**src/rtl/conv_enc_ctrl.sv**
```systemverilog
// -----------------------------------------------------------------------------
// conv_enc_ctrl
//
// Sequencing controller for a rate-1/3, K=7 tail-biting convolutional encoder.
// For each code block it pops one metadata byte (size flag + six tail bits),
// loads the tail into the encoder shift register, streams the block's data
// bytes LSB-first into the encoder one bit per cycle, and writes one coded
// symbol per input bit to the output FIFO with start/end-of-block markers.
//
// Ports
//   clk             rising-edge clock
//   reset           synchronous, active-low reset
//   meta_empty      meta FIFO empty
//   blk_meta[7:0]   meta FIFO head (show-ahead): [7:2] tail, [1] unused, [0] size
//   blk_meta_rdreq  pop meta FIFO
//   data_empty      data FIFO empty
//   blk_data[7:0]   data FIFO head (show-ahead), bit 0 is the earliest bit
//   blk_data_rdreq  pop data FIFO
//   enc_init        load encoder state from enc_tail
//   enc_tail[5:0]   tail bits latched at the meta pop
//   enc_en          shift enc_bit into the encoder this cycle
//   enc_bit         current input bit
//   out_afull       output FIFO has fewer than two free entries
//   out_wrreq       write encoder output to the output FIFO
//   out_sop         with out_wrreq: first symbol of the block
//   out_eop         with out_wrreq: last symbol of the block
//   busy            a block is in progress
//   blk_done        one-cycle pulse alongside the final symbol write
// -----------------------------------------------------------------------------
module conv_enc_ctrl #(
    parameter int SMALL_BITS = 1056,
    parameter int LARGE_BITS = 6144,
    parameter int CNT_W      = 13
) (
    input  logic       clk,
    input  logic       reset,
    input  logic       meta_empty,
    input  logic [7:0] blk_meta,
    output logic       blk_meta_rdreq,
    input  logic       data_empty,
    input  logic [7:0] blk_data,
    output logic       blk_data_rdreq,
    output logic       enc_init,
    output logic [5:0] enc_tail,
    output logic       enc_en,
    output logic       enc_bit,
    input  logic       out_afull,
    output logic       out_wrreq,
    output logic       out_sop,
    output logic       out_eop,
    output logic       busy,
    output logic       blk_done
);

    typedef enum logic [1:0] {
        IDLE  = 2'd0,
        LOAD  = 2'd1,
        RUN   = 2'd2,
        FLUSH = 2'd3
    } state_t;

    state_t state, state_nx;

    logic [CNT_W-1:0] bit_cnt;
    logic [2:0]       bit_idx;
    logic             size;
    logic [5:0]       tail;
    logic             sop_armed;

    // Encoder output registers delay the write by one cycle relative to enc_en.
    logic             wr_p1;
    logic             sop_p1;
    logic             eop_p1;

    logic             step;
    logic             last_bit;
    logic [CNT_W-1:0] last_cnt;
    logic             meta_pop;
    logic             init_now;
    logic             shift_now;

    // meta[1] carries no meaning for this block.
    logic             unused_meta_bit;
    assign unused_meta_bit = blk_meta[1];

    // The afull threshold already leaves room for the one write in flight,
    // so stepping only needs the current afull and data availability.
    assign step     = !data_empty && !out_afull;
    assign last_cnt = size ? CNT_W'(LARGE_BITS - 1) : CNT_W'(SMALL_BITS - 1);
    assign last_bit = (bit_cnt == last_cnt);

    always_comb begin
        state_nx  = state;
        meta_pop  = 1'b0;
        init_now  = 1'b0;
        shift_now = 1'b0;
        case (state)
            IDLE: begin
                if (!meta_empty) begin
                    meta_pop = 1'b1;
                    state_nx = LOAD;
                end
            end
            LOAD: begin
                init_now = 1'b1;
                state_nx = RUN;
            end
            RUN: begin
                if (step) begin
                    shift_now = 1'b1;
                    if (last_bit) begin
                        state_nx = FLUSH;
                    end
                end
            end
            FLUSH: begin
                state_nx = IDLE;
            end
            default: begin
                state_nx = IDLE;
            end
        endcase
    end

    always_ff @(posedge clk) begin
        if (!reset) begin
            state     <= IDLE;
            bit_cnt   <= '0;
            bit_idx   <= '0;
            size      <= 1'b0;
            tail      <= '0;
            sop_armed <= 1'b0;
            wr_p1     <= 1'b0;
            sop_p1    <= 1'b0;
            eop_p1    <= 1'b0;
        end else begin
            state  <= state_nx;
            wr_p1  <= shift_now;
            sop_p1 <= shift_now && sop_armed;
            eop_p1 <= shift_now && last_bit;

            if (meta_pop) begin
                size <= blk_meta[0];
                tail <= blk_meta[7:2];
            end

            if (init_now) begin
                bit_cnt   <= '0;
                bit_idx   <= '0;
                sop_armed <= 1'b1;
            end else if (shift_now) begin
                bit_cnt   <= bit_cnt + 1'b1;
                bit_idx   <= bit_idx + 1'b1;
                sop_armed <= 1'b0;
            end
        end
    end

    // All outputs are forced low while reset is held so nothing leaks out
    // during the reset cycle itself. Block length is a multiple of eight, so
    // the last bit always coincides with popping the final byte.
    assign blk_meta_rdreq = reset && meta_pop;
    assign enc_init       = reset && init_now;
    assign enc_tail       = {6{reset}} & tail;
    assign enc_en         = reset && shift_now;
    assign enc_bit        = reset && shift_now && blk_data[bit_idx];
    assign blk_data_rdreq = reset && shift_now && (bit_idx == 3'd7);
    assign out_wrreq      = reset && wr_p1;
    assign out_sop        = reset && sop_p1;
    assign out_eop        = reset && eop_p1;
    assign busy           = reset && (state != IDLE);
    assign blk_done       = reset && (state == FLUSH);

endmodule
```
**config.mk**
```make
export PLATFORM = ihp-sg13g2
export DESIGN_NAME = conv_enc_ctrl
export DESIGN_NICKNAME = d
export VERILOG_FILES = /design/src/rtl/conv_enc_ctrl.sv
export SDC_FILE = /design/constraint.sdc
export NUM_CORES = 1
export LEC_CHECK = 0
export BUFFER_PORTS_ARGS = -buffer_cell sg13g2_buf_4
export CAP_MARGIN = 10
export CORE_UTILIZATION = 49
export CTS_BUF_LIST = sg13g2_buf_8 sg13g2_buf_16
export CTS_CLUSTER_DIAMETER = 40
export DETAILED_ROUTE_END_ITERATION = 8
export HOLD_SLACK_MARGIN = 0.12
export PLACE_DENSITY = 0.82
export SETUP_SLACK_MARGIN = 0.4
export SYNTH_ARGS = -nofsm -noshare
export SYNTH_HDL_FRONTEND = slang
export SYNTH_SLANG_ARGS = --single-unit
```
**constraint.sdc**
```tcl
create_clock -name clk -period 1 [get_ports clk]
set_input_delay 0.2 -clock clk [delete_from_list [all_inputs] [get_ports clk]]
set_output_delay 0.2 -clock clk [all_outputs]
set_load 0.02 [all_outputs]
```
==> results of run 1 <==
## layer usage
metal / part of all wire / vias to the layer above / global-route usage
Metal3: 0.36 / 193 / 0.120
Metal4: 0.17 / 2 / 0.0165
Metal5: 0.00069 / - / 0
Metal1: - / 825 / -
Metal2: 0.47 / 902 / 0.312
## cells in the final DEF, fill, tap and decap left out, drive strengths merged, types with 2 or more instances in the layout
master	instances
buf	117
tiehi	29
dfrbpq	29
inv	27
nand2	14
nor2	10
a21oi	10
nand3	8
o21ai	8
xor2	8
a22oi	7
nand4	6
or3	6
and2	6
nand2b	4
nor3	4
and4	3
mux4	2
and3	2
## critical path, delay by kind of cell (launching register included)
kind	cells	cell delay, ns
flip-flops	1	0.19
AO/OA/AOI/OAI	1	0.10
buffers and inverters	2	0.24
AND/OR/NAND/NOR	2	0.25
## worst max path at each step
stage | slack [ns] | endpoint | depth (start not counted) | start
finish | -0.14 | enc_bit | 5 | state[1]$_SDFFE_PN0P_
detailed placement | -0.04 | bit_cnt[12]$_SDFFE_PP0P_ | 5 | bit_cnt[3]$_SDFFE_PP0P_
global route | -0.20 | blk_meta_rdreq | 7 | state[1]$_SDFFE_PN0P_
floorplan | -0.03 | blk_data_rdreq | 5 | state[1]$_SDFFE_PN0P_
global placement | 0.006 | enc_bit | 6 | data_empty
CTS | -0.10 | blk_data_rdreq | 5 | state[1]$_SDFFE_PN0P_
## area by class of cell
class                      instances  area (µm²)  share of cell area
timing repair buffer             108        1460               0.312
inverter                          20         143              0.0305
sequential                        29        1440               0.306
clock inverter                     7        38.1             0.00811
tie                               29         210              0.0448
multi-input combinational        103        1190               0.254
clock buffer                       9         212              0.0452
## logic make-up after synthesis
logic type	synth area share
and+or+nand+nor	0.241
DFF	0.528
AOI/OAI and AO/OA	0.0889
buffers and inverters	0.0627
xor gates and xnor gates	0.0486
muxes	0.0283
other	0.00270
## metrics by stage
step	cell area [µm²]	util
3_5_place_dp	3620	0.687
4_1_cts	4470	0.847
3_3_place_gp	3620	0.687
5_1_grt	4700	0.891
6_report	4700	0.891
2_1_floorplan	3030	-
## what timing repair did
action                                  4_1_cts  5_1_grt
pin swaps                                    21       14
gates resized for setup                      54       29
endpoints found under the setup margin       45       45
cloned                                        0        0
setup buffers                                28       15
hold endpoints to repair                      0        0
## state kept, by name (all words and copies together), names as in the netlist
| signal | cells |
|---|---|
| bit_cnt | 13 |
| tail | 6 |
| bit_idx | 3 |
| state | 2 |
| eop_p1 | 1 |
| wr_p1 | 1 |
| sop_armed | 1 |
| sop_p1 | 1 |
| size | 1 |
## power breakdown
group | switching, mW | total (mW) | internal (mW)
clock network | 0.433 | 1.12 | 0.682
registers | 0.0192 | 1.64 | 1.63
logic | 0.180 | 0.383 | 0.204
==> results.yml, run 1 <==
status:
  outcome: "finished with violations"
  violations: "negative setup slack"
grt:
  grt_first_pass_wirelength_um: 13100
  grt_util_all_layers: 0.105
  grt_max_degree: 9
  gr-total-overflow: 0
  antenna_found_initial: 0
  grt_pass1_vias: 1766
critical_path:
  cp_cell_sequence: "nor2b_2 -> nand3_1 -> buf_2 -> a21oi_2 -> buf_8"
  endpoint_kind: "primary output"
  path_class: "reg -> out"
  startpoint_type: "flip-flop"
  r2r_end: "bit_cnt[9]$_SDFFE_PP0P_"
  cp_slowest_cell: "dfrbpq_2"
  regToRegStartpoint: "state[1]$_SDFFE_PN0P_"
  r2r_slack_ns: -0.14
  cp.arrival_ns: 0.94
  cp_max_fo: 2
  reg2reg_depth: 7
  cp.required_ns: 0.80
  critPathMaxStageDelay_ns: 0.19
die:
  start_util: 0.510
  row_count: 19
  pin_count: 37
  die_w_um: 109
  core-area_um2: 5270
  die_area_um2: 11900
  fp.dieH_um: 109
  nWellTaps: 0
clocking:
  insertion_delay_ns: 0.17
  clock_path_buffers: 2
  cts_root_buf: "buf_8"
  cts_tree: "built"
  hold_buffers: 0
  clk_pin_slew_ns: 0.03
  numCtsBuffers: 9
  cts_num_sinks: 29
  htreeDepth: 3
sta:
  setup_viol: 25
  fin_crit_sh: 1.14
  fin_crit_ns: 1.14
  worst_pin_slew_ns: 0.188
  finalMaxSlewViolations: 0
  fin_skew_ns: 0.00566
  worst_slack_ns: -0.142
  max_clock_freq_ghz: 0.875
  hold_violations: 0
  setup_tns_ns: -2.32
  hold_slack_ns: 0.229
  maxSlewHeadroom: 0.925
  rsz0062_at_grt: "yes"
  drv_fanout: 0
cells_and_area:
  syn_to_final_growth_pct: 74.6
  fin_cells: 305
  fill_cells: 122
  num_antenna_cells: 0
  drive_above_1_share: 0.380
  nets: 321
detailed_routing:
  drc_errors: 0
  metal2Wirelength_um: 4760
  drt-wirelength-per-cell_um: 33.2
  wl_metal3_um: 3600
  via_per_inst: 6.30
  route.metal4.wl_um: 1770
  drt_first_pass_iters: 4
  drt_iter0_drc: 296
  drt_wl_total_um: 10100
  ant_nets: 0
  vias: 1922
yosys:
  synth.top_cells.by_area: "dfrbpq_1, xor2_1, inv_1"
  yosys.area.top_type: "dfrbpq_1"
  avgSynthCellArea_um2: 17.0
  yosysMostFrequentCell: "dfrbpq_1"
  syn_inst: 158
  ys_types: 30
  yosysWarnings: 1
  yosysSeqAreaShare: 0.528
  synth.ff_latch_count: 29
  synth_area_um2: 2690
  synth_common_cells: "dfrbpq_1, inv_1, nand2_1"
  synth_top_flop_cell: "dfrbpq_1"
  synth_top_area_frac: 0.528
pwr:
  powerDensity_nw_per_um2: 669
  ir_worst_vdd_mv: 6.06
  p_leak_nw: 97.3
  fin_total_pwr_mw: 3.14
placement:
  pre_cts_ws_ns: -0.0420
  port_buffers: 35
  hpwl_um: 4580
  place_inst: 246
  globalplace.congestion: 0.514
flow_run:
  maxCapViolations: 0
worst_hold_path:
  holdPathEnd: "size$_SDFFE_PN0P_"
  min_from: "blk_meta[0]"
  hold_path.class: "in -> reg"
  whs_path_depth: 3
No activity file was read; power rests on OpenSTA's default activity.
==> run 2: changes to the inputs <==
BUFFER_PORTS_ARGS = -buffer_cell sg13g2_buf_2   (was -buffer_cell sg13g2_buf_4)
CORE_MARGIN = 35   (was default)
CORE_UTILIZATION = 54   (was 49)
PLACE_DENSITY = 0.85   (was 0.82)
clock period = 1.31 ns   (was 1 ns; I/O delays follow)
==> run 2 against run 1 <==
The flow now finishes without violations. First-iteration DRC count shrank 25%. Utilization is 5.3 points higher. Clock power fell by 28%. Final area fell by 9.5%. Largest power group unchanged. Highest routed layer unchanged.
==> results.yml, run 2 (synthesized netlist as in run 1, its figures left out) <==
status:
  outcome: "finished, final reports clean"
sta:
  hold_violations: 0
  setup_viol: 0
  hold_slack_ns: 0.292
  fin_crit_ns: 1.28
  worst_pin_slew_ns: 0.212
  rsz0062_at_grt: "yes"
  drv_fanout: 0
  finalMaxSlewViolations: 0
  fin_skew_ns: 0.00576
  max_clock_freq_ghz: 0.781
  maxSlewHeadroom: 0.916
  fin_crit_sh: 0.977
  worst_slack_ns: 0.0298
placement:
  placed_area_um2: 3240
  hpwl_um: 4470
  globalplace.congestion: 0.498
  port_buffers: 35
  pre_cts_ws_ns: 0.0978
grt:
  metal3_usage: 0.0732
  gr-total-overflow: 0
  antenna_found_initial: 0
  grt_util_metal2: 0.160
  grt_first_pass_wirelength_um: 12100
  grt_pass1_vias: 1629
  busiest_layer: "Metal2"
  grt_max_degree: 9
  grt_util_all_layers: 0.0568
  grtUsagemetal4: 0.00360
die:
  pin_count: 37
  fp.dieH_um: 141
  nWellTaps: 0
  row_count: 17
  core-area_um2: 4500
  die_area_um2: 19800
  die_w_um: 141
  start_util: 0.598
detailed_routing:
  drt-wirelength-per-cell_um: 37.3
  drc_errors: 0
  metal2Wirelength_um: 5270
  wl_metal3_um: 3760
  drt_wl_total_um: 10500
  drt_iter0_drc: 223
  ant_nets: 0
  vias: 1843
  via_per_inst: 6.54
  drt_first_pass_iters: 4
  route.metal4.wl_um: 1480
critical_path:
  reg2reg_depth: 6
  cp_max_fo: 4
  cp.arrival_ns: 1.30
  cp_slowest_cell: "dfrbpq_2"
  crit_buf_inv: 2
  r2r_slack_ns: 0.03
  startpoint_type: "flip-flop"
  cp.required_ns: 1.33
  endpoint_kind: "flip-flop"
  cp_top_family: "simple AND/OR/NAND/NOR gates"
  cp_cell_sequence: "and4_1 -> buf_1 -> nand4_1 -> buf_2 -> or3_1 -> a21oi_1"
  worst-path-stages: 6
  critPathMaxStageDelay_ns: 0.20
  path_class: "reg -> reg"
flow_run:
  maxCapViolations: 0
cells_and_area:
  top_register: "bit_cnt"
  mostFrequentLayoutCells: "buf_1, buf_2, tiehi"
  largest_reg_flops: 13
  post-route-cell-area_um2: 4250
  nets: 302
  final_core_util: 0.944
  syn_to_final_growth_pct: 57.9
  top_regs: "bit_cnt (13), tail (6), bit_idx (3)"
  num_antenna_cells: 0
  drive_above_1_share: 0.372
  layout_commonest_cell: "buf_1"
clocking:
  clk_pin_slew_ns: 0.02
  cts_num_sinks: 29
  hold_buffers: 0
  cts_root_buf: "buf_8"
  htreeDepth: 3
  clock_path_buffers: 2
  cts_tree: "built"
  numCtsBuffers: 9
  insertion_delay_ns: 0.17
pwr:
  powerDensity_nw_per_um2: 545
  p_leak_nw: 66.9
  ir_worst_vdd_mv: 3.97
  fin_total_pwr_mw: 2.31
worst_hold_path:
  whs_path_depth: 1
  hold_path.class: "reg -> reg"
run 2: changes by cell type in the layout (fill, tap and decap cells not counted), sizes merged:
cell	delta
buf	-19
inv	-4
run 2: repair_timing:
item,CTS,global route
pin swaps,10,17
setup buffers,23,21
gates resized for setup,42,35
setup endpoints to repair,35,42
hold endpoints to repair,0,0
run 2: report_power, final:
group	internal [mW]	switching [mW]	total [mW]
clock	0.510	0.295	0.805
combinational	0.126	0.130	0.256
sequential	1.24	0.0138	1.25
run 2: per-stage QoR:
step | TNS (ns) | instances
4_1_cts | 0 | 261
6_report | 0 | 282
3_5_place_dp | 0 | 226
5_1_grt | -0.00387 | 282
3_3_place_gp | 0 | 226
2_1_floorplan | 0 | 186
run 2: final timing paths:
check	startpoint	to
max	bit_cnt[2]$_SDFFE_PP0P_	bit_cnt[9]$_SDFFE_PP0P_
min	sop_armed$_SDFFE_PN0P_	sop_p1$_SDFF_PN0_
max reg2reg	bit_cnt[2]$_SDFFE_PP0P_	bit_cnt[9]$_SDFFE_PP0P_
min reg2reg	sop_armed$_SDFFE_PN0P_	sop_p1$_SDFF_PN0_
run 2: per-layer routing:
| metal | vias up | part of all wire |
|---|---|---|
| Metal1 | 780 | - |
| Metal2 | 884 | 0.50 |
| Metal3 | 171 | 0.36 |
| Metal4 | 8 | 0.14 |
| Metal5 | - | 0.00086 |
run 2: cell type report:
type / count / area (µm²)
inverters: 20 / 129
flip-flops and latches: 29 / 1430
fillers: 91 / 254
repair buffers: 89 / 1080
clock inverters: 3 / 16.3
clock buffers: 9 / 212
tie cells: 29 / 210
multi-input cells: 103 / 1170
==> run 3: changes to the inputs <==
BUFFER_PORTS_ARGS = -buffer_cell sg13g2_buf_4   (was -buffer_cell sg13g2_buf_2)
RECOVER_POWER = 100   (was default)
==> run 3 against run 2 <==
Utilization shrank 6.3 points. Final cell count decreased by 6.0%. Final area decreased by 6.7%.
==> results.yml, run 3 (synthesized netlist as in run 1, its figures left out) <==
sta:
  maxSlewHeadroom: 0.922
  fin_crit_sh: 0.940
  rsz0062_at_grt: "yes"
  max_clock_freq_ghz: 0.812
  setup_tns_ns: 0
  hold_violations: 0
  finalMaxSlewViolations: 0
  setup_viol: 0
  drv_fanout: 0
  fin_skew_ns: 0.00482
  worst_pin_slew_ns: 0.196
  fin_crit_ns: 1.23
die:
  core-area_um2: 4500
  start_util: 0.598
  die_area_um2: 19800
  fp.dieH_um: 141
  nWellTaps: 0
  pin_count: 37
  die_w_um: 141
  row_count: 17
cells_and_area:
  num_antenna_cells: 0
  top_regs: "bit_cnt (13), tail (6), bit_idx (3)"
  largest_reg_flops: 13
  syn_to_final_growth_pct: 47.4
  mostFrequentLayoutCells: "buf_1, tiehi, dfrbpq_1"
  drive_above_1_share: 0.253
  layout_commonest_cell: "buf_1"
  nets: 285
  final_core_util: 0.881
  top_register: "bit_cnt"
detailed_routing:
  route.metal4.wl_um: 1140
  drt-wirelength-per-cell_um: 34.8
  drt_first_pass_iters: 4
  via_per_inst: 6.58
  ant_nets: 0
  drt_wl_total_um: 9220
  vias: 1743
  wl_metal3_um: 3270
  drt_iter0_drc: 213
  drc_errors: 0
  metal2Wirelength_um: 4790
placement:
  port_buffers: 35
  hpwl_um: 4440
  globalplace.congestion: 0.501
critical_path:
  cp_max_fo: 6
  path_class: "reg -> reg"
  startpoint_type: "flip-flop"
  r2r_end: "sop_armed$_SDFFE_PN0P_"
  r2r_slack_ns: 0.08
  cp.arrival_ns: 1.28
  endpoint_kind: "flip-flop"
  cp.required_ns: 1.35
  reg2reg_depth: 9
  regToRegStartpoint: "state[1]$_SDFFE_PN0P_"
pwr:
  clkPwrFrac: 0.363
  p_comb_frac: 0.087
  ir_worst_vdd_mv: 3.44
  p_leak_nw: 72.2
  pwr-share-seq: 0.550
  internal_power_mw: 1.84
  p_sw_mw: 0.435
  powerDensity_nw_per_um2: 573
  power.share.switching: 0.191
worst_hold_path:
  min_from: "blk_meta[0]"
  hold_path.class: "in -> reg"
  whs_path_depth: 3
  holdPathEnd: "size$_SDFFE_PN0P_"
status:
  outcome: "finished, final reports clean"
grt:
  grt_util_all_layers: 0.0482
  grt_pass1_vias: 1433
  antenna_found_initial: 0
  grt_max_degree: 9
  gr-total-overflow: 0
  grt_first_pass_wirelength_um: 10300
flow_run:
  maxCapViolations: 0
clocking:
  clock_path_buffers: 2
  numCtsBuffers: 9
  insertion_delay_ns: 0.17
  clk_pin_slew_ns: 0.03
  htreeDepth: 3
  hold_buffers: 0
  cts_tree: "built"
  cts_root_buf: "buf_8"
  cts_num_sinks: 29
-- run 3: changes by cell type in the layout (fill, tap and decap cells not counted), sizes merged --
| cell | delta |
|---|---|
| buf | -17 |
-- run 3: power groups by stage --
| stage | Clock (mW) | Combinational [mW] | Sequential (mW) |
|---|---|---|---|
| 2_1_floorplan | 0 | 0.0784 | 1.26 |
| 3_3_place_gp | 0 | 0.139 | 1.26 |
| 3_5_place_dp | 0 | 0.143 | 1.26 |
| 4_1_cts | 0.788 | 0.172 | 1.25 |
| 5_1_grt | 0.860 | 0.210 | 1.25 |
| 6_report | 0.825 | 0.199 | 1.25 |
-- run 3: final cells by class --
class / count / area [µm²]
Multi-Input combinational cell: 103 / 1130
Fill cell: 134 / 537
Inverter: 20 / 122
Clock buffer: 9 / 212
Clock inverter: 3 / 16.3
Timing Repair Buffer: 72 / 846
Sequential cell: 29 / 1430
Tie cell: 29 / 210
-- run 3: per-layer routing --
metal   track usage  vias up  part of all wire
Metal5            0        -            0.0016
Metal1            -      751                 -
Metal3       0.0640      152              0.35
Metal2        0.137      835              0.52
Metal4            0        5              0.12
-- run 3: timing repair --
action                     CTS  global route
pin swaps                    8             7
setup buffers               16            12
setup endpoints to repair   33            40
gates resized for setup     28            15
-- run 3: worst max path at each step --
stage | slack, ns | end | start
2_1_floorplan | 0.19 | blk_data_rdreq | data_empty
3_3_place_gp | 0.14 | blk_data_rdreq | data_empty
3_5_place_dp | 0.10 | bit_cnt[6]$_SDFFE_PP0P_ | data_empty
4_1_cts | 0.17 | blk_data_rdreq | state[1]$_SDFFE_PN0P_
5_1_grt | 0.02 | bit_cnt[5]$_SDFFE_PP0P_ | state[1]$_SDFFE_PN0P_
6_report | 0.08 | sop_armed$_SDFFE_PN0P_ | state[1]$_SDFFE_PN0P_
-- run 3: worst max-delay path, cell delays in order, from the launching register on --
cell and delay [ns]:
dfrbpq_1 0.18, buf_1 0.15, nor3_1 0.21, buf_1 0.14, buf_1 0.09, buf_1 0.07, buf_1 0.07, buf_1 0.07
buf_1 0.06, nand2b_1 0.07
-- run 3: per-stage QoR --
step	setup slack, ns	instances	hold WS (ns)	area, µm²	power [mW]
6_report	0.0781	265	0.275	3970	2.27
5_1_grt	0.0213	265	0.272	3970	2.32
4_1_cts	0.170	253	0.254	3920	2.21
3_5_place_dp	0.102	225	0.271	3430	1.40
3_3_place_gp	0.137	225	0.267	3430	1.40
2_1_floorplan	0.185	186	0.255	2930	1.33
